$ cat config.mk
export PLATFORM = asap7
export DESIGN_NAME = mp_add_seq_flat
export DESIGN_NICKNAME = d
export VERILOG_FILES = /design/src/rtl/mp_add_seq_if.sv /design/src/rtl/mp_add_seq.sv /design/src/flat_wrapper.sv
export SDC_FILE = /design/constraint.sdc
export NUM_CORES = 1
export LEC_CHECK = 0
export BUFFER_PORTS_ARGS = -buffer_cell BUFx2_ASAP7_75t_R
export CAP_MARGIN = 20
export CORE_AREA = 1 1 22.7 22.9
export CORNER = BC
export CTS_BUF_LIST = BUFx8_ASAP7_75t_R
export DETAILED_ROUTE_END_ITERATION = 16
export DIE_AREA = 0 0 23.7 23.9
export PLACE_DENSITY = 0.89
export SYNTH_ARGS = -nofsm -noshare
export SYNTH_HDL_FRONTEND = slang
export SYNTH_SLANG_ARGS = --single-unit
$ cat constraint.sdc
# times in ps, capacitances in fF
create_clock -name clk -period 280 [get_ports clk]
set_input_delay 42 -clock clk [delete_from_list [all_inputs] [get_ports clk]]
set_output_delay 42 -clock clk [all_outputs]
set_load 2 [all_outputs]
$ cat src/rtl/mp_add_seq_if.sv
`default_nettype none
// ============================================================================
// Module   : mp_add_seq_if
// Brief    : Request, external-adder and result bundle for mp_add_seq.
// Revision : 1.0
// ============================================================================
interface mp_add_seq_if #(
    parameter int N     = 32,
    parameter int WORDS = 4
);
    logic                 start_valid;
    logic                 start_ready;
    logic [N*WORDS-1:0]   op_a;
    logic [N*WORDS-1:0]   op_b;
    logic                 op_sub;
    logic                 op_cin;
    logic [N-1:0]         add_a;
    logic [N-1:0]         add_b;
    logic                 add_cin;
    logic [N-1:0]         add_s;
    logic                 add_cout;
    logic                 res_valid;
    logic                 res_ready;
    logic [N*WORDS-1:0]   res_sum;
    logic                 res_cout;
    logic                 res_ovf;

    // master: requester plus the external adder; slave: the sequencer
    modport master (
        output start_valid, op_a, op_b, op_sub, op_cin, add_s, add_cout, res_ready,
        input  start_ready, add_a, add_b, add_cin, res_valid, res_sum, res_cout, res_ovf
    );

    modport slave (
        input  start_valid, op_a, op_b, op_sub, op_cin, add_s, add_cout, res_ready,
        output start_ready, add_a, add_b, add_cin, res_valid, res_sum, res_cout, res_ovf
    );
endinterface
`default_nettype wire

$ cat src/rtl/mp_add_seq.sv
`default_nettype none
// ============================================================================
// Module   : mp_add_seq
// Brief    : Multi-precision add/subtract sequencer driving one N-bit adder.
// Revision : 1.0
// ============================================================================
module mp_add_seq #(
    parameter int N     = 32,
    parameter int WORDS = 4
) (
    input  logic        clk,
    input  logic        rst,
    mp_add_seq_if.slave bus
);
    localparam int c_W  = N * WORDS;
    localparam int c_IW = (WORDS > 1) ? $clog2(WORDS) : 1;
    localparam logic [c_IW-1:0] c_LAST = c_IW'(WORDS - 1);

    typedef enum logic [1:0] {
        S_IDLE = 2'd0,
        S_RUN  = 2'd1,
        S_DONE = 2'd2
    } state_t;

    state_t            r_state;
    state_t            w_next;
    logic [c_W-1:0]    r_a;
    logic [c_W-1:0]    r_b;
    logic [c_W-1:0]    r_sum;
    logic [c_IW-1:0]   r_idx;
    logic              r_carry;
    logic              r_cout;
    logic              r_ovf;
    logic              w_run;
    logic              w_last;
    logic [N-1:0]      w_word_a;
    logic [N-1:0]      w_word_b;

    always_ff @(posedge clk) begin
        if (rst) begin
            r_state <= S_IDLE;
        end else begin
            r_state <= w_next;
        end
    end

    always_comb begin
        w_next = r_state;
        case (r_state)
            S_IDLE:  if (bus.start_valid) w_next = S_RUN;
            S_RUN:   if (w_last)          w_next = S_DONE;
            S_DONE:  if (bus.res_ready)   w_next = S_IDLE;
            default:                      w_next = S_IDLE;
        endcase
    end

    assign w_run    = (r_state == S_RUN);
    assign w_last   = (r_idx == c_LAST);
    assign w_word_a = r_a[int'(r_idx) * N +: N];
    assign w_word_b = r_b[int'(r_idx) * N +: N];

    // B is stored pre-inverted for subtract so RUN never needs to know the opcode
    always_ff @(posedge clk) begin
        if (rst) begin
            r_a     <= '0;
            r_b     <= '0;
            r_sum   <= '0;
            r_idx   <= '0;
            r_carry <= 1'b0;
            r_cout  <= 1'b0;
            r_ovf   <= 1'b0;
        end else begin
            case (r_state)
                S_IDLE: begin
                    if (bus.start_valid) begin
                        r_a     <= bus.op_a;
                        r_b     <= bus.op_b ^ {c_W{bus.op_sub}};
                        r_carry <= bus.op_sub | bus.op_cin;
                        r_idx   <= '0;
                    end
                end
                S_RUN: begin
                    r_sum[int'(r_idx) * N +: N] <= bus.add_s;
                    r_carry <= bus.add_cout;
                    if (w_last) begin
                        r_idx  <= '0;
                        r_cout <= bus.add_cout;
                        r_ovf  <= (r_a[c_W-1] == r_b[c_W-1]) &
                                  (bus.add_s[N-1] != r_a[c_W-1]);
                    end else begin
                        r_idx <= r_idx + 1'b1;
                    end
                end
                default: begin
                end
            endcase
        end
    end

    assign bus.start_ready = (r_state == S_IDLE);
    assign bus.res_valid   = (r_state == S_DONE);
    assign bus.add_a       = w_run ? w_word_a : '0;
    assign bus.add_b       = w_run ? w_word_b : '0;
    assign bus.add_cin     = w_run & r_carry;
    assign bus.res_sum     = r_sum;
    assign bus.res_cout    = r_cout;
    assign bus.res_ovf     = r_ovf;

endmodule
`default_nettype wire

$ cat src/flat_wrapper.sv
// flat-port wrapper written by rule: the top's interface ports become plain ports
module mp_add_seq_flat 
#(
    parameter int N     = 32,
    parameter int WORDS = 4
)
  (clk, rst, bus_start_valid, bus_op_a, bus_op_b, bus_op_sub, bus_op_cin, bus_add_s, bus_add_cout, bus_res_ready, bus_start_ready, bus_add_a, bus_add_b, bus_add_cin, bus_res_valid, bus_res_sum, bus_res_cout, bus_res_ovf);
  mp_add_seq_if #(.N(N), .WORDS(WORDS)) bus_i ();
  input  logic clk;
  input  logic rst;
  input wire logic [$bits(bus_i.start_valid)-1:0] bus_start_valid;
  input wire logic [$bits(bus_i.op_a)-1:0] bus_op_a;
  input wire logic [$bits(bus_i.op_b)-1:0] bus_op_b;
  input wire logic [$bits(bus_i.op_sub)-1:0] bus_op_sub;
  input wire logic [$bits(bus_i.op_cin)-1:0] bus_op_cin;
  input wire logic [$bits(bus_i.add_s)-1:0] bus_add_s;
  input wire logic [$bits(bus_i.add_cout)-1:0] bus_add_cout;
  input wire logic [$bits(bus_i.res_ready)-1:0] bus_res_ready;
  output wire logic [$bits(bus_i.start_ready)-1:0] bus_start_ready;
  output wire logic [$bits(bus_i.add_a)-1:0] bus_add_a;
  output wire logic [$bits(bus_i.add_b)-1:0] bus_add_b;
  output wire logic [$bits(bus_i.add_cin)-1:0] bus_add_cin;
  output wire logic [$bits(bus_i.res_valid)-1:0] bus_res_valid;
  output wire logic [$bits(bus_i.res_sum)-1:0] bus_res_sum;
  output wire logic [$bits(bus_i.res_cout)-1:0] bus_res_cout;
  output wire logic [$bits(bus_i.res_ovf)-1:0] bus_res_ovf;
  assign bus_i.start_valid = bus_start_valid;
  assign bus_i.op_a = bus_op_a;
  assign bus_i.op_b = bus_op_b;
  assign bus_i.op_sub = bus_op_sub;
  assign bus_i.op_cin = bus_op_cin;
  assign bus_i.add_s = bus_add_s;
  assign bus_i.add_cout = bus_add_cout;
  assign bus_i.res_ready = bus_res_ready;
  assign bus_start_ready = bus_i.start_ready;
  assign bus_add_a = bus_i.add_a;
  assign bus_add_b = bus_i.add_b;
  assign bus_add_cin = bus_i.add_cin;
  assign bus_res_valid = bus_i.res_valid;
  assign bus_res_sum = bus_i.res_sum;
  assign bus_res_cout = bus_i.res_cout;
  assign bus_res_ovf = bus_i.res_ovf;
  mp_add_seq #(.N(N), .WORDS(WORDS)) u_core (.clk(clk), .rst(rst), .bus(bus_i));
endmodule
$ cat asap7_excerpts/config.mk
# From asap7/config.mk (excerpt)
# A value set with ?= is a default, which the design's own settings replace.
export DONT_USE_CELLS          = *x1p*_ASAP7* *xp*_ASAP7*
export DONT_USE_CELLS          += SDF* ICG*
export IO_PLACER_H             ?= M4
export IO_PLACER_V             ?= M5
export PLACE_DENSITY ?= 0.60
export MIN_ROUTING_LAYER       ?= M2
export MIN_CLK_ROUTING_LAYER   ?= M4
export MAX_ROUTING_LAYER       ?= M7
$ cat asap7_excerpts/tech.lef
# From asap7/lef/asap7_tech_1x_201209.lef (excerpt)
LAYER M1
  TYPE ROUTING ;
  DIRECTION VERTICAL ;
  PITCH 0.036 ;
  WIDTH 0.018 ;
END M1
LAYER M2
  TYPE ROUTING ;
  DIRECTION HORIZONTAL ;
  WIDTH 0.018 ;
  PITCH 0.045 0.036 ;
END M2
LAYER M3
  TYPE ROUTING ;
  DIRECTION VERTICAL ;
  PITCH 0.036 ;
  WIDTH 0.018 ;
END M3
LAYER M4
  TYPE ROUTING ;
  DIRECTION HORIZONTAL ;
  PITCH 0.048 ;
  WIDTH 0.024 ;
END M4
LAYER M5
  TYPE ROUTING ;
  DIRECTION VERTICAL ;
  PITCH 0.048 ;
  WIDTH 0.024 ;
END M5
LAYER M6
  TYPE ROUTING ;
  DIRECTION HORIZONTAL ;
  PITCH 0.064 ;
  WIDTH 0.032 ;
END M6
LAYER M7
  TYPE ROUTING ;
  DIRECTION VERTICAL ;
  PITCH 0.064 ;
  WIDTH 0.032 ;
  TYPE ROUTING ;
  DIRECTION VERTICAL ;
END M7
# From asap7/lef/asap7sc7p5t_28_R_1x_220121a.lef (excerpt)
SITE asap7sc7p5t
  CLASS CORE ;
  SIZE 0.054 BY 0.270 ;
END asap7sc7p5t
$ cat asap7_excerpts/setRC.tcl
# From asap7/setRC.tcl (excerpt)
# kohm/um and fF/um, for estimates until the routed wires are extracted.
set_layer_rc -layer M2 -resistance 4.62311E-02 -capacitance 1.84542E-01
set_layer_rc -layer M3 -resistance 3.63251E-02 -capacitance 1.53955E-01
set_layer_rc -layer M4 -resistance 2.03083E-02 -capacitance 1.89434E-01
set_layer_rc -layer M5 -resistance 1.93005E-02 -capacitance 1.71593E-01
set_layer_rc -layer M6 -resistance 1.18619E-02 -capacitance 1.76146E-01
set_layer_rc -layer M7 -resistance 1.25311E-02 -capacitance 1.47030E-01
set_wire_rc -signal -resistance 3.23151E-02 -capacitance 1.73323E-01
set_wire_rc -clock -resistance 5.13971E-02 -capacitance 1.44549E-01
$ cat asap7_excerpts/cells.lib
/* Parts of the Liberty data used for synthesis and timing (excerpt, values as in the source). It
   holds, for a selection of cell families, the type with the most instances after synthesis of run
   1. It also covers part of the worst setup path after layout of run 1. Some of that path's arcs
   have their delay table, in full. Units and nominal conditions, the same in each file, are given
   once. Everything else is left out. */
/* asap7/lib/NLDM/asap7sc7p5t_INVBUF_RVT_FF_nldm_220122.lib.gz */
library (asap7sc7p5t_INVBUF_RVT_FF_nldm_211120) {
  delay_model : table_lookup;
  capacitive_load_unit (1,ff);
  leakage_power_unit : "1pW";
  time_unit : "1ps";
  voltage_unit : "1V";
  nom_temperature : 0;
  nom_voltage : 0.77;
  operating_conditions (PVT_0P77V_0C) {
    process : 1;
    temperature : 0;
    voltage : 0.77;
  }
  lu_table_template (delay_template_7x7_x1) {
    variable_1 : input_net_transition;
    variable_2 : total_output_net_capacitance;
  }
  cell (BUFx12f_ASAP7_75t_R) {
    area : 0.26244;
    pin (Y) {
      direction : output;
      function : "A";
      timing () {
        related_pin : "A";
        timing_sense : positive_unate;
        timing_type : combinational;
        cell_rise (delay_template_7x7_x1) {
          index_1 ("5, 10, 20, 40, 80, 160, 320");
          index_2 ("5.76, 11.52, 23.04, 46.08, 92.16, 184.32, 368.64");
          values ( \
            "11.7695, 13.6289, 16.8438, 22.693, 33.9706, 56.3319, 100.961", \
            "13.2901, 15.1454, 18.3575, 24.2125, 35.4957, 57.8589, 102.44", \
            "15.7783, 17.655, 20.8807, 26.7487, 38.0435, 60.4112, 105.031", \
            "19.1883, 21.0962, 24.3763, 30.2871, 41.639, 64.019, 108.627", \
            "23.5832, 25.5927, 28.9187, 34.8112, 46.1412, 68.6625, 113.301", \
            "29.0419, 31.2327, 34.75, 40.7354, 52.1633, 74.497, 118.995", \
            "35.1259, 37.5945, 41.4923, 47.8605, 59.261, 81.5759, 126.105" \
          );
        }
      }
    }
    pin (A) {
      direction : input;
      capacitance : 2.60175;
    }
  }
}
/* asap7/lib/NLDM/asap7sc7p5t_OA_RVT_FF_nldm_211120.lib.gz */
library (asap7sc7p5t_OA_RVT_FF_nldm_211120) {
  cell (OA211x2_ASAP7_75t_R) {
    area : 0.11664;
    leakage_power () {
      value : 109.87;
    }
    pin (Y) {
      direction : output;
      function : "(A1 * B * C) + (A2 * B * C)";
    }
    pin (A1) {
      direction : input;
      capacitance : 0.541166;
    }
    pin (A2) {
      direction : input;
      capacitance : 0.570419;
    }
    pin (B) {
      direction : input;
      capacitance : 0.437017;
    }
    pin (C) {
      direction : input;
      capacitance : 0.447261;
    }
  }
}
/* asap7/lib/NLDM/asap7sc7p5t_SIMPLE_RVT_FF_nldm_211120.lib.gz */
library (asap7sc7p5t_SIMPLE_RVT_FF_nldm_250407) {
  lu_table_template (delay_template_7x7) {
    variable_1 : input_net_transition;
    variable_2 : total_output_net_capacitance;
  }
  cell (NAND2x1_ASAP7_75t_R) {
    area : 0.08748;
    cell_leakage_power : 73.0228;
    leakage_power () {
      value : 73.0228;
    }
    pin (Y) {
      direction : output;
      function : "(!A) + (!B)";
      timing () {
        related_pin : "B";
        timing_sense : negative_unate;
        timing_type : combinational;
        cell_fall (delay_template_7x7) {
          index_1 ("5, 10, 20, 40, 80, 160, 320");
          index_2 ("0.72, 1.44, 2.88, 5.76, 11.52, 23.04, 46.08");
          values ( \
            "5.07962, 6.60964, 9.56679, 15.401, 26.994, 50.1675, 96.4414", \
            "6.2146, 8.04685, 11.0664, 16.9149, 28.5445, 51.6913, 98.0291", \
            "7.52647, 9.95867, 13.8238, 19.9753, 31.6101, 54.7895, 101.113", \
            "9.01385, 12.2779, 17.3905, 25.3686, 37.7962, 60.9974, 107.375", \
            "10.4924, 14.7092, 21.5665, 32.2384, 48.427, 73.4517, 119.847", \
            "11.2839, 16.9624, 26.0131, 40.2937, 61.8858, 94.5008, 144.766", \
            "10.0819, 17.6799, 29.8127, 48.5209, 77.6413, 121.129, 186.739" \
          );
        }
      }
    }
    pin (A) {
      direction : input;
      capacitance : 1.07898;
    }
    pin (B) {
      direction : input;
      capacitance : 1.08055;
    }
  }
}
/* asap7/lib/NLDM/asap7sc7p5t_SEQ_RVT_FF_nldm_220123.lib */
library (asap7sc7p5t_SEQ_RVT_FF_nldm_220123) {
  cell (DFFHQNx1_ASAP7_75t_R) {
    area : 0.2916;
    leakage_power () {
      value : 150.698;
    }
    pin (QN) {
      direction : output;
      function : "IQN";
    }
    pin (CLK) {
      direction : input;
      capacitance : 0.52201;
    }
    pin (D) {
      direction : input;
      capacitance : 0.62135;
    }
    ff (IQN,IQNN) {
      clocked_on : "CLK";
      next_state : "!D";
    }
  }
}
## After elaboration in Yosys (flattened, before gate mapping)

Index checks and enable logic that the tools add are counted.

| word-level totals | value |
|---|---|
| flip-flop bits (word level) | 391 |
| latch bits | 0 |
| bits in writable memories | 0 |
| bits in read-only memories | 0 |
| input port bits | 295 |
| output and inout bits | 197 |
| word-level logic and storage cells | 44 |
| memories kept | 0 |

| operators by class | value |
|---|---|
| add/sub/neg operators | 2 |
| multiply operators | 0 |
| div/mod/pow operators | 0 |
| magnitude comparators | 0 |
| eq/ne operators | 8 |
| shift-type cells | 4 |
| multiplexer cells | 12 |
| bitwise operators | 4 |
| reductions and logical operators | 6 |

Operators by type and width:

| cell | count |
|---|---|
| 128-bit by 8-bit indexed part select with 32-bit output | 2 |
| 128-bit bitwise mux | 1 |
| 32-bit by 33-bit variable shift with 128-bit output, first input constant | 1 |
| 32-bit by 33-bit indexed part select with 128-bit output | 1 |
| 128-bit bitwise XOR | 1 |
| 32-bit 2-to-1 mux | 2 |
| 7-bit negation with 33-bit output | 1 |
| 2-bit 2-to-1 mux | 5 |
| 2-bit != test, second input constant | 3 |
| 2-bit case mux with 3 select lines | 1 |
| 2-bit AND reduction | 3 |
| 2-bit equality test, second input constant | 2 |
| 2-bit case mux with 2 select lines | 1 |
| 3-bit AND reduction | 1 |
| 2-bit by 1-bit adder with 2-bit output, second input constant | 1 |
| 1-bit bitwise AND | 2 |
| 2-bit by 1-bit equality test with 1-bit output, second input constant | 1 |
| 2-bit logical NOT | 1 |
| 1-bit case mux with 2 select lines | 1 |
| 2-bit nonzero test | 1 |
| 1-bit equality test | 1 |
| 1-bit 2-to-1 mux | 1 |
| 1-bit != test | 1 |
| 1-bit bitwise OR | 1 |

## Logic depth before layout (Yosys ltp)

Gate-level depths: netlist of run 1.

| depth | value |
|---|---|
| word-level depth | 3 |
| gate-level depth with buffers | 7 |
| mapped depth without buffers | 4 |

## Least setup slack after synthesis of run 1

Ideal clock, no wire load.

| path | value |
|---|---|
| path type | register -> output |
| start | register u_core.r_idx[0] |
| end | output port bus_add_a[22] |
| arrival | 154.8 ps |
| required time | 238.0 ps |
| slack | 83.2 ps |
| cell stages (with the launch flop) | 7 |
| buffers on the path | 3 |
| path through | DFFHQNx1 > BUFx3 > BUFx3 > BUFx2 > NAND2x1 > OA211x2 > OA21x2 |

| on the way | value |
|---|---|
| longest elaborated chain between the ends | 2 |

Ends and longest elaborated chain:

| item | RTL line | RTL |
|---|---|---|
| from (decl) | mp_add_seq.sv:30 | `logic [c_IW-1:0] r_idx;` |
| from (signal assigned) | mp_add_seq.sv:91 | `r_idx <= r_idx + 1'b1;` |
| 128-bit by 8-bit indexed part select with 32-bit output | mp_add_seq.sv:59 | `assign w_word_a = r_a[int'(r_idx) * N +: N];` |
| 32-bit 2-to-1 mux | mp_add_seq.sv:102 | `assign bus.add_a = w_run ? w_word_a : '0;` |
| to (decl) | flat_wrapper.sv:20 | `output wire logic [$bits(bus_i.add_a)-1:0] bus_add_a;` |

Every way passes these cells.

## Worst setup path in the final report of run 1

| path | value |
|---|---|
| start | register u_core.r_idx[0] |
| end | output port bus_add_b[0] |

| on the way | value |
|---|---|
| longest elaborated chain between the ends | 2 |

Ends and longest elaborated chain:

| item | RTL line | RTL |
|---|---|---|
| 128-bit by 8-bit indexed part select with 32-bit output | mp_add_seq.sv:60 | `assign w_word_b = r_b[int'(r_idx) * N +: N];` |
| 32-bit 2-to-1 mux | mp_add_seq.sv:103 | `assign bus.add_b = w_run ? w_word_b : '0;` |
| to (decl) | flat_wrapper.sv:21 | `output wire logic [$bits(bus_i.add_b)-1:0] bus_add_b;` |

Every way passes these cells.

## Cells and area after synthesis of run 1, for the excerpt's cell types

Cells by type:

| library cell | count | total area (um^2) |
|---|---|---|
| OA211x2 | 452 | 52.721 |
| DFFHQNx1 | 391 | 114.016 |
| NAND2x1 | 322 | 28.169 |
| BUFx12f | 11 | 2.887 |
| other types (19) | 1002 | 84.695 |
| total | 2178 | 282.488 |

## Slew, load and delay along the final worst setup path of run 1

Loads are pin plus wire capacitance. Wire resistance can move a delay away from a plain table lookup.

| launch | value |
|---|---|
| path type | register -> output |
| launch clock arrival | 66.1 ps |

Arcs:

| library cell | pins | edge in and out | wire delay to the input (ps) | input slew (ps) | output load (fF) | cell delay (ps) |
|---|---|---|---|---|---|---|
| DFFHQNx3 | CLK -> QN | rise -> rise | 0.0 | 13.1 | 9.14 | 58.9 |
| BUFx6f | A -> Y | rise -> rise | 1.5 | 36.0 | 13.60 | 23.0 |
| BUFx12f | A -> Y | rise -> rise | 1.8 | 19.4 | 21.01 | 17.0 |
| NAND2x1 | B -> Y | rise -> fall | 8.0 | 30.3 | 0.87 | 8.8 |
| OA211x2 | B -> Y | fall -> fall | 0.1 | 11.5 | 0.96 | 26.7 |
| OA21x2 | A2 -> Y | fall -> fall | 0.1 | 10.0 | 1.28 | 18.0 |
| BUFx3 | A -> Y | fall -> fall | 0.2 | 7.7 | 2.21 | 13.8 |

| at the end point | value |
|---|---|
| arrival | 244.2 ps |
| required time | 238.0 ps |
| slack | -6.2 ps |

==> results of run 1 <==
synthesized netlist by cell type, drive strengths merged (2+ instances only):
cell type,n
BUF,209
OR4,3
OA211,452
AOI21,2
INV,266
XOR2,128
AND3,34
AND2,35
OR2,2
OR3,4
OA21,98
AO21,162
NAND2,322
DFFHQN,391
AND4,2
NOR2,67
final cells by class:
cell class	count	area, um2	area share
clock buffer	59	10.3	0.0304
timing repair buffer	735	59.1	0.174
inverter	266	11.7	0.0345
tap	160	4.67	0.0137
clock inverter	13	0.642	0.00189
sequential	391	114	0.336
multi-input combinational	1312	139	0.410
cells by family (layout without fill, tap and decap cells):
group,count (synthesis),count (layout),share of synthesized area
xor gates and xnor gates,128,128,0.0727
AOI/OAI and AO/OA,715,715,0.273
and+or+nand+nor,469,469,0.145
DFF,391,391,0.404
buffers and inverters,475,1073,0.105
metal layers:
| metal | vias to the layer above | global-route usage | share of wire |
|---|---|---|---|
| M1 | 8443 | - | - |
| M2 | 11700 | 0.334 | 0.31 |
| M3 | 2188 | 0.292 | 0.47 |
| M4 | 360 | 0.0545 | 0.17 |
| M5 | 4 | 0.0414 | 0.050 |
| M6 | 0 | 0 | 0.0014 |
| M7 | - | 0 | 0 |
power groups by stage:
stage	Clock, mW	Combinational (mW)	Sequential [mW]
2_1_floorplan	0	0.877	2.45
3_3_place_gp	0	1.06	2.45
3_5_place_dp	0	1.07	2.46
4_1_cts	1.71	1.14	2.40
5_1_grt	1.78	1.22	2.41
6_report	1.72	1.18	2.40
worst max path at each step:
stage                    startpoint  cells past startpoint  slack (ps)             to
floorplan           u_core.r_idx[0]                      6          83  bus_add_a[22]
global placement    u_core.r_idx[0]                      6          55  bus_add_a[31]
detailed placement  u_core.r_idx[0]                      6          53  bus_add_a[31]
CTS                 u_core.r_idx[0]                      6          -4  bus_add_a[31]
global route        u_core.r_idx[0]                      6         -14  bus_add_a[10]
finish              u_core.r_idx[0]                      6          -6   bus_add_b[0]
per-stage QoR:
stage | power [mW] | util | TNS (ps)
after global placement | 3.51 | 0.668 | 0
after global routing | 5.40 | 0.726 | -687
after floorplan | 3.32 | - | 0
after detailed placement | 3.53 | 0.668 | 0
after CTS | 5.25 | 0.721 | -36.2
final | 5.30 | 0.726 | -115
flip-flops by register name (all words and copies together), names as in the netlist:
register / cells
u_core.bus.res_sum: 128
u_core.r_state: 2
u_core.r_idx: 2
u_core.r_a: 128
u_core.r_carry: 1
u_core.r_b: 128
u_core.bus.res_cout: 1
u_core.bus.res_ovf: 1
critical path, delay by kind of cell, from the launching register on:
kind,cells,cell delay (ps)
buf+inv,3,54
compound gates,2,45
flops,1,59
simple gates,1,9
what timing repair did:
item                       in CTS  in global routing
hold endpoints to repair      194                  2
setup buffers                   3                  7
cloned                          3                  8
hold buffers                  159                  2
resized for setup              41                 35
pin swaps                       4                 28
setup endpoints to repair      64                 64
==> results.sh, run 1 <==
export IMPL_synthToLayoutAreaGrowth_pct=20.3
export IMPL_violations="negative setup slack"
export IMPL_clock_power_share=0.324
export IMPL_antennaDiodeCount=0
export IMPL_peakVddDrop_mv=7.23
export IMPL_worst_path_largest_cell_delay_ps=59
export IMPL_finalHoldViolCount=0
export IMPL_cts_buffer_depth=3
export IMPL_fin_nets=3046
export IMPL_antenna_left=0
export IMPL_grt_use_total=0.147
export IMPL_fin_cells=2936
export IMPL_cp_end_kind="output pin"
export IMPL_floorplan_initialDensity=0.604
export IMPL_wl_m3_um=3470
export IMPL_grt_pass1_wl_um=10900
export IMPL_synth_cell_types=23
export IMPL_r2r_cells=5
export IMPL_fin_hold_ws_ps=8.18
export IMPL_dp_cells=2682
export IMPL_fmax_mhz=3490
export IMPL_layout_min_cycle_time_ps=286
export IMPL_core_um2=468
export IMPL_io_buffers=491
export IMPL_synth_area_leaders="DFFHQNx1 40%, OA211x2 19%, NAND2x1 10%, XOR2x2 7.3%, AO21x1 5.0%"
export IMPL_cts_tree="built"
export IMPL_path_cells="BUFx6f > BUFx12f > NAND2x1 > OA211x2 > OA21x2 > BUFx3"
export IMPL_worstMarginPinSlew_ps=238
export IMPL_power_internal_mw=3.92
export IMPL_maxSlewViolCount=0
export IMPL_die_y_um=23.9
export IMPL_hp_start="bus_op_a[15]"
export IMPL_synth_async_reset_ratio=0
export IMPL_wl_per_cell_um=2.52
export IMPL_hp_class="input pin to flip-flop"
export IMPL_grt_ovfl_total=0
export IMPL_hold_depth=3
export IMPL_start_kind="flip-flop"
export IMPL_ys_seq_area_frac=0.404
export IMPL_place_hpwl_um=4810
export IMPL_rows=80
export IMPL_layout_commonest_cell="BUFx2"
export IMPL_htreeDepth=2
export IMPL_nFillCells=1869
export IMPL_worst_slew_margin_rel=0.256
export IMPL_io_pins=492
export IMPL_required_ps=238
export IMPL_place_ws_ps=53.0
export IMPL_worstPathMaxFanout=17
export IMPL_combPwrFrac=0.223
export IMPL_gp_congestion=0.567
export IMPL_fin_area_um2=340
export IMPL_yosys_area_top_type="DFFHQNx1"
export IMPL_p_sw_frac=0.260
export IMPL_arrival_ps=244
export IMPL_path_clk_slew_ps=13
export IMPL_numCtsBuffers=45
export IMPL_wl_m2_um=2330
export IMPL_syn_num_nets=2473
export IMPL_drive_gt1_frac=0.549
export IMPL_syn_area_per_cell_um2=0.130
export IMPL_synth_area_um2=282
export IMPL_reg2reg_slack_ps=46
export IMPL_grt_pass1_vias=20900
export IMPL_cts_sinks=391
export IMPL_outcome="finished, violations left"
export IMPL_syn_inst=2178
export IMPL_final_cell_mix="622 x BUFx2, 452 x OA211x2, 389 x DFFHQNx1"
export IMPL_drv_cap=0
export IMPL_pwr_share_seq=0.453
export IMPL_drtPass1Iterations=4
export IMPL_fin_ws_ps=-6.19
export IMPL_wl_m4_um=1220
export IMPL_dr_total_vias=22700
export IMPL_synthFlopType="DFFHQNx1"
export IMPL_wl_um=7390
export IMPL_power_leakage_nw=229
export IMPL_synth_top_cell_area_share=0.404
export IMPL_reg2reg_from="u_core.r_state[1]"
export IMPL_die_area_um2=566
export IMPL_grt_max_degree=86
export IMPL_worst_path_max_delay_cell="DFFHQNx3"
export IMPL_period_share=1.02
export IMPL_whs_endpoint="u_core.r_a[15]"
export IMPL_skew_ps=5.48
export IMPL_avgViaCountPerCell=7.73
export IMPL_p_sw_mw=1.38
export IMPL_clk_latency_ps=66
export IMPL_die_w_um=23.7
export IMPL_yosys_warnings=1
export IMPL_critPathKind="flip-flop to output pin"
export IMPL_finalSetupViolCount=48
export IMPL_reg2reg_to="u_core.r_b[74]"
export IMPL_root_buffer="BUFx8"
export IMPL_power_density_nw_per_um2=15600
export IMPL_rsz0062_at_grt="yes"
export IMPL_drtIter0Drc=745
export IMPL_drc=0
export IMPL_dpl_cell_area_um2=312
export IMPL_ys_seq_elements=391
Power figures use the tool's default switching activity.
==> inputs of run 2 (changes only) <==
--- a/config.mk
+++ b/config.mk
@@ -13,4 +13,5 @@
 export DETAILED_ROUTE_END_ITERATION = 16
 export DIE_AREA = 0 0 23.7 23.9
+export HOLD_SLACK_MARGIN = 3.0
 export PLACE_DENSITY = 0.89
 export SYNTH_ARGS = -nofsm -noshare
==> constraint.sdc (replaced) <==
# times in ps, capacitances in fF
create_clock -name clk -period 280 [get_ports clk]
set_input_delay 56 -clock clk [delete_from_list [all_inputs] [get_ports clk]]
set_output_delay 56 -clock clk [all_outputs]
set_load 2 [all_outputs]
==> run 2 against run 1 <==
The flow still finishes with violations (negative setup slack). Sequential share of layout area rose by 0.44 points. Register-to-register slack got worse by 17 ps. Sequential power barely moved. Clock skew fell by 1.5 ps. Sequential cell count did not move. Worst hold slack improved by 1.4 ps. Non-clock buffer count fell by 162. Worst setup slack got worse by 12 ps. Clock power fell by 4%. Via count fell by 3.5%. Largest cell class unchanged. Highest routed layer is now M7.
==> results.sh, run 2 (same netlist as run 1, synthesis figures left out) <==
export IMPL_outcome="finished, violations left"
export IMPL_violations="negative setup slack"
export IMPL_period_share=1.06
export IMPL_synthToLayoutAreaGrowth_pct=18.7
export IMPL_antennaDiodeCount=0
export IMPL_avgViaCountPerCell=7.89
export IMPL_finalSetupViolCount=64
export IMPL_wl_m4_um=1170
export IMPL_start_kind="flip-flop"
export IMPL_layout_min_cycle_time_ps=298
export IMPL_die_y_um=23.9
export IMPL_peakVddDrop_mv=11.6
export IMPL_antenna_left=0
export IMPL_finalHoldViolCount=0
export IMPL_hp_start="bus_op_a[36]"
export IMPL_required_ps=224
export IMPL_fin_cells=2777
export IMPL_skew_ps=3.99
export IMPL_die_w_um=23.7
export IMPL_fin_nets=2883
export IMPL_reg2reg_from="u_core.r_state[1]"
export IMPL_clk_latency_ps=65
export IMPL_rsz0062_at_grt="yes"
export IMPL_wl_m2_um=2370
export IMPL_path_clk_slew_ps=13
export IMPL_place_hpwl_um=4750
export IMPL_core_um2=468
export IMPL_htreeDepth=2
export IMPL_wl_m3_um=3300
export IMPL_grt_use_total=0.147
export IMPL_root_buffer="BUFx8"
export IMPL_r2r_cells=5
export IMPL_rows=80
export IMPL_drive_gt1_frac=0.535
export IMPL_io_buffers=491
export IMPL_drtIter0Drc=764
export IMPL_gp_congestion=0.557
export IMPL_numCtsBuffers=44
export IMPL_layout_commonest_cell="OA211x2"
export IMPL_worst_slew_margin_rel=0.0883
export IMPL_grt_pass1_wl_um=10800
export IMPL_power_density_nw_per_um2=15700
export IMPL_wl_per_cell_um=2.61
export IMPL_dp_cells=2663
export IMPL_drv_cap=0
export IMPL_final_cell_mix="452 x OA211x2, 444 x BUFx2, 388 x DFFHQNx1"
export IMPL_power_mw=5.25
export IMPL_io_pins=492
export IMPL_hp_class="input pin to flip-flop"
export IMPL_cts_sinks=391
export IMPL_tns_ps=-841
export IMPL_arrival_ps=242
export IMPL_floorplan_initialDensity=0.604
export IMPL_die_area_um2=566
export IMPL_dr_total_vias=21900
export IMPL_critPathKind="flip-flop to output pin"
export IMPL_grt_pass1_vias=20000
export IMPL_nFillCells=1998
export IMPL_grt_ovfl_total=0
export IMPL_hold_depth=2
export IMPL_grt_max_degree=92
export IMPL_drc=0
export IMPL_cts_hold_buf=0
export IMPL_wl_um=7250
export IMPL_maxSlewViolCount=0
export IMPL_fin_ws_ps=-18.1
export IMPL_reg2reg_slack_ps=29
export IMPL_reg2reg_to="u_core.r_a[15]"
export IMPL_whs_endpoint="u_core.r_a[36]"
export IMPL_cp_end_kind="output pin"
export IMPL_worstMarginPinSlew_ps=292
export IMPL_worstPathMaxFanout=12
export IMPL_cts_buffer_depth=3
export IMPL_fmax_mhz=3350
export IMPL_power_leakage_nw=235
export IMPL_cts_tree="built"
export IMPL_drtPass1Iterations=4
==> run 2: worst max path at each step <==
stage,start,endpoint,slack (ps)
floorplan,u_core.r_idx[0],bus_add_a[22],69
global placement,u_core.r_idx[0],bus_add_a[7],40
detailed placement,u_core.r_idx[0],bus_add_a[7],38
CTS,u_core.r_idx[0],bus_add_b[2],-17
global route,u_core.r_idx[0],bus_add_b[1],-25
finish,u_core.r_idx[0],bus_add_a[1],-18
==> run 2: final cells by class <==
| cell class | count | area, um2 | share of cell area |
|---|---|---|---|
| multi-input cells | 1312 | 141 | 0.421 |
| clock inverters | 21 | 1.09 | 0.00326 |
| repair buffers | 573 | 53.1 | 0.158 |
| flip-flops and latches | 391 | 114 | 0.340 |
| clock buffers | 54 | 9.45 | 0.0282 |
| well taps | 160 | 4.67 | 0.0139 |
| inverters | 266 | 11.7 | 0.0350 |
==> run 2: power by group <==
group          switching (mW)  leakage (nW)  internal (mW)  total (mW)
logic                   0.522           163          0.679        1.20
registers              0.0987          63.5           2.30        2.40
clock network           0.761          8.76          0.888        1.65
==> run 2: repair_timing <==
action,in CTS,in global routing
gates resized for setup,126,14
cloned,22,3
setup buffers,12,3
pin swaps,70,12
setup endpoints to repair,64,64
endpoints found under the hold margin,0,0
==> run 2: critical path: stages, from the launching register on <==
cell and delay [ps]:
DFFHQNx3 53, BUFx12f 20, BUFx3 17, BUFx16f 18
NAND2x1 6, OA211x2 26, OA21x2 19, BUFx6f 13
==> run 2: per-layer routing <==
metal  GRT usage  part of all wire
M3         0.281              0.46
M5        0.0453             0.055
M6             0           0.00028
M2         0.345              0.33
M7      0.000600           0.00041
M4        0.0537              0.16
==> run 2: per-stage QoR <==
stage / cell area, um2 / hold WS [ps] / setup slack, ps / util
2_1_floorplan: 282 / 48.6 / 69.2 / -
6_report: 335 / 9.58 / -18.1 / 0.717
3_3_place_gp: 312 / 50.4 / 39.9 / 0.668
5_1_grt: 335 / 5.31 / -25.5 / 0.717
3_5_place_dp: 312 / 50.3 / 37.5 / 0.668
4_1_cts: 334 / 6.25 / -17.2 / 0.714
==> inputs of run 3 (changes only) <==
- CELL_PAD_IN_SITES_DETAIL_PLACEMENT: not set -> 1
- CELL_PAD_IN_SITES_GLOBAL_PLACEMENT: not set -> 1
- CORE_AREA: 1 1 22.7 22.9 -> 1 1 25.4 25.6
- DIE_AREA: 0 0 23.7 23.9 -> 0 0 26.4 26.6
- PLACE_DENSITY: 0.89 -> 0.9
==> run 3 against run 2 <==
The run ends with max-slew violations, negative setup slack unresolved. Sequential share of layout area up 0.58 points. Non-clock buffer count down 8. Core utilization down 16 points. Largest cell class unchanged. Combinational power down 4%. Critical path depth down 3. First-iteration DRC count down 17%.
==> results.sh, run 3 (same netlist as run 1, synthesis figures left out) <==
export IMPL_numCtsBuffers=46
export IMPL_power_density_nw_per_um2=16100
export IMPL_place_hpwl_um=5590
export IMPL_io_buffers=491
export IMPL_power_mw=5.32
export IMPL_drv_cap=0
export IMPL_post_route_util=0.557
export IMPL_wl_m3_um=3820
export IMPL_antennaDiodeCount=0
export IMPL_cts_sinks=391
export IMPL_avgViaCountPerCell=7.84
export IMPL_layout_commonest_cell="OA211x2"
export IMPL_start_kind="flip-flop"
export IMPL_violations="max-slew violations, negative setup slack"
export IMPL_dp_cells=2704
export IMPL_finalSetupViolCount=64
export IMPL_fin_cells=2797
export IMPL_rows=90
export IMPL_critPathKind="flip-flop to output pin"
export IMPL_io_pins=492
export IMPL_drtIter0Drc=636
export IMPL_grt_pass1_wl_um=11800
export IMPL_hp_class="input pin to flip-flop"
export IMPL_fin_ws_ps=-25.1
export IMPL_cts_tree="built"
export IMPL_drc=0
export IMPL_finalHoldViolCount=0
export IMPL_synthToLayoutAreaGrowth_pct=16.7
export IMPL_wl_per_cell_um=2.85
export IMPL_grt_max_degree=130
export IMPL_period_share=1.09
export IMPL_grt_ovfl_total=0
export IMPL_reg2reg_slack_ps=38
export IMPL_worstPathMaxFanout=69
export IMPL_reg2reg_from="u_core.r_state[1]"
export IMPL_fin_area_um2=330
export IMPL_outcome="finished, violations left"
export IMPL_layout_min_cycle_time_ps=305
export IMPL_rsz0062_at_grt="yes"
export IMPL_reg2reg_to="u_core.r_b[9]"
export IMPL_wl_m4_um=944
export IMPL_tns_ps=-1120
export IMPL_dpl_cell_area_um2=313
export IMPL_wl_m2_um=2810
export IMPL_die_y_um=26.6
export IMPL_fin_hold_ws_ps=8.80
export IMPL_dr_total_vias=21900
export IMPL_worstMarginPinSlew_ps=373
export IMPL_path_clk_slew_ps=12
export IMPL_root_buffer="BUFx8"
export IMPL_gp_congestion=0.589
export IMPL_floorplan_initialDensity=0.477
export IMPL_cts_buffer_depth=3
export IMPL_final_cell_mix="452 x OA211x2, 451 x BUFx2, 389 x DFFHQNx1"
export IMPL_endpoint="bus_add_b[16]"
export IMPL_skew_ps=5.03
export IMPL_die_w_um=26.4
export IMPL_clk_latency_ps=67
export IMPL_place_ws_ps=44.9
export IMPL_fmax_mhz=3280
export IMPL_drtPass1Iterations=4
export IMPL_arrival_ps=249
export IMPL_grt_use_total=0.132
export IMPL_die_area_um2=702
export IMPL_grt_pass1_vias=20800
export IMPL_cp_end_kind="output pin"
export IMPL_worst_slew_margin_rel=-0.164
export IMPL_peakVddDrop_mv=5.05
export IMPL_required_ps=224
export IMPL_setup_worst_path_start="u_core.r_idx[1]"
export IMPL_power_leakage_nw=223
export IMPL_wl_um=7970
export IMPL_drive_gt1_frac=0.522
export IMPL_antenna_left=0
export IMPL_r2r_cells=5
export IMPL_core_um2=592
export IMPL_cts_hold_buf=0
export IMPL_htreeDepth=2
export IMPL_maxSlewViolCount=56
export IMPL_fin_nets=2877
## run 3: worst min path at each step
stage | slack [ps] | startpoint | depth (start not counted) | end
floorplan | 49 | u_core.bus.res_sum[0] | 2 | u_core.bus.res_sum[0]
global placement | 51 | u_core.bus.res_sum[25] | 2 | u_core.bus.res_sum[25]
detailed placement | 50 | u_core.bus.res_sum[22] | 2 | u_core.bus.res_sum[22]
CTS | 5 | bus_res_ready | 3 | u_core.r_state[1]
global route | 3 | bus_op_a[125] | 2 | u_core.r_a[125]
finish | 9 | bus_res_ready | 3 | u_core.r_state[1]
## run 3: report_power, final
group	switching, mW	internal [mW]	leakage (nW)
registers	0.0948	2.31	63.5
clock network	0.789	0.985	9.74
logic	0.519	0.629	149
## run 3: layout make-up
class                      instances  area [um2]
clock inverter                    23        1.21
inverter                         266        11.7
multi-input combinational       1312         139
timing repair buffer             565        47.5
sequential                       391         114
fill                            4080         262
tap                              180        5.25
clock buffer                      60        10.5
## run 3: what timing repair did
item	in CTS	in global routing
pin swaps	11	16
gates resized for setup	76	25
setup endpoints to repair	64	65
cloned	7	1
setup buffers	2	1
## run 3: worst max-delay path, stage by stage (launching register included)
cell	delay, ps
DFFHQNx1	43
BUFx10	26
OA211x2	53
OA21x2	18
BUFx2	15
## run 3: routing by layer
layer | vias to the layer above | global-route usage | share of wire
M4 | 361 | 0.0475 | 0.12
M3 | 1585 | 0.268 | 0.48
M6 | 4 | 0 | 0.00038
M2 | 11900 | 0.290 | 0.35
M7 | - | 0 | 0
M1 | 8115 | - | -
M5 | 8 | 0.0380 | 0.049
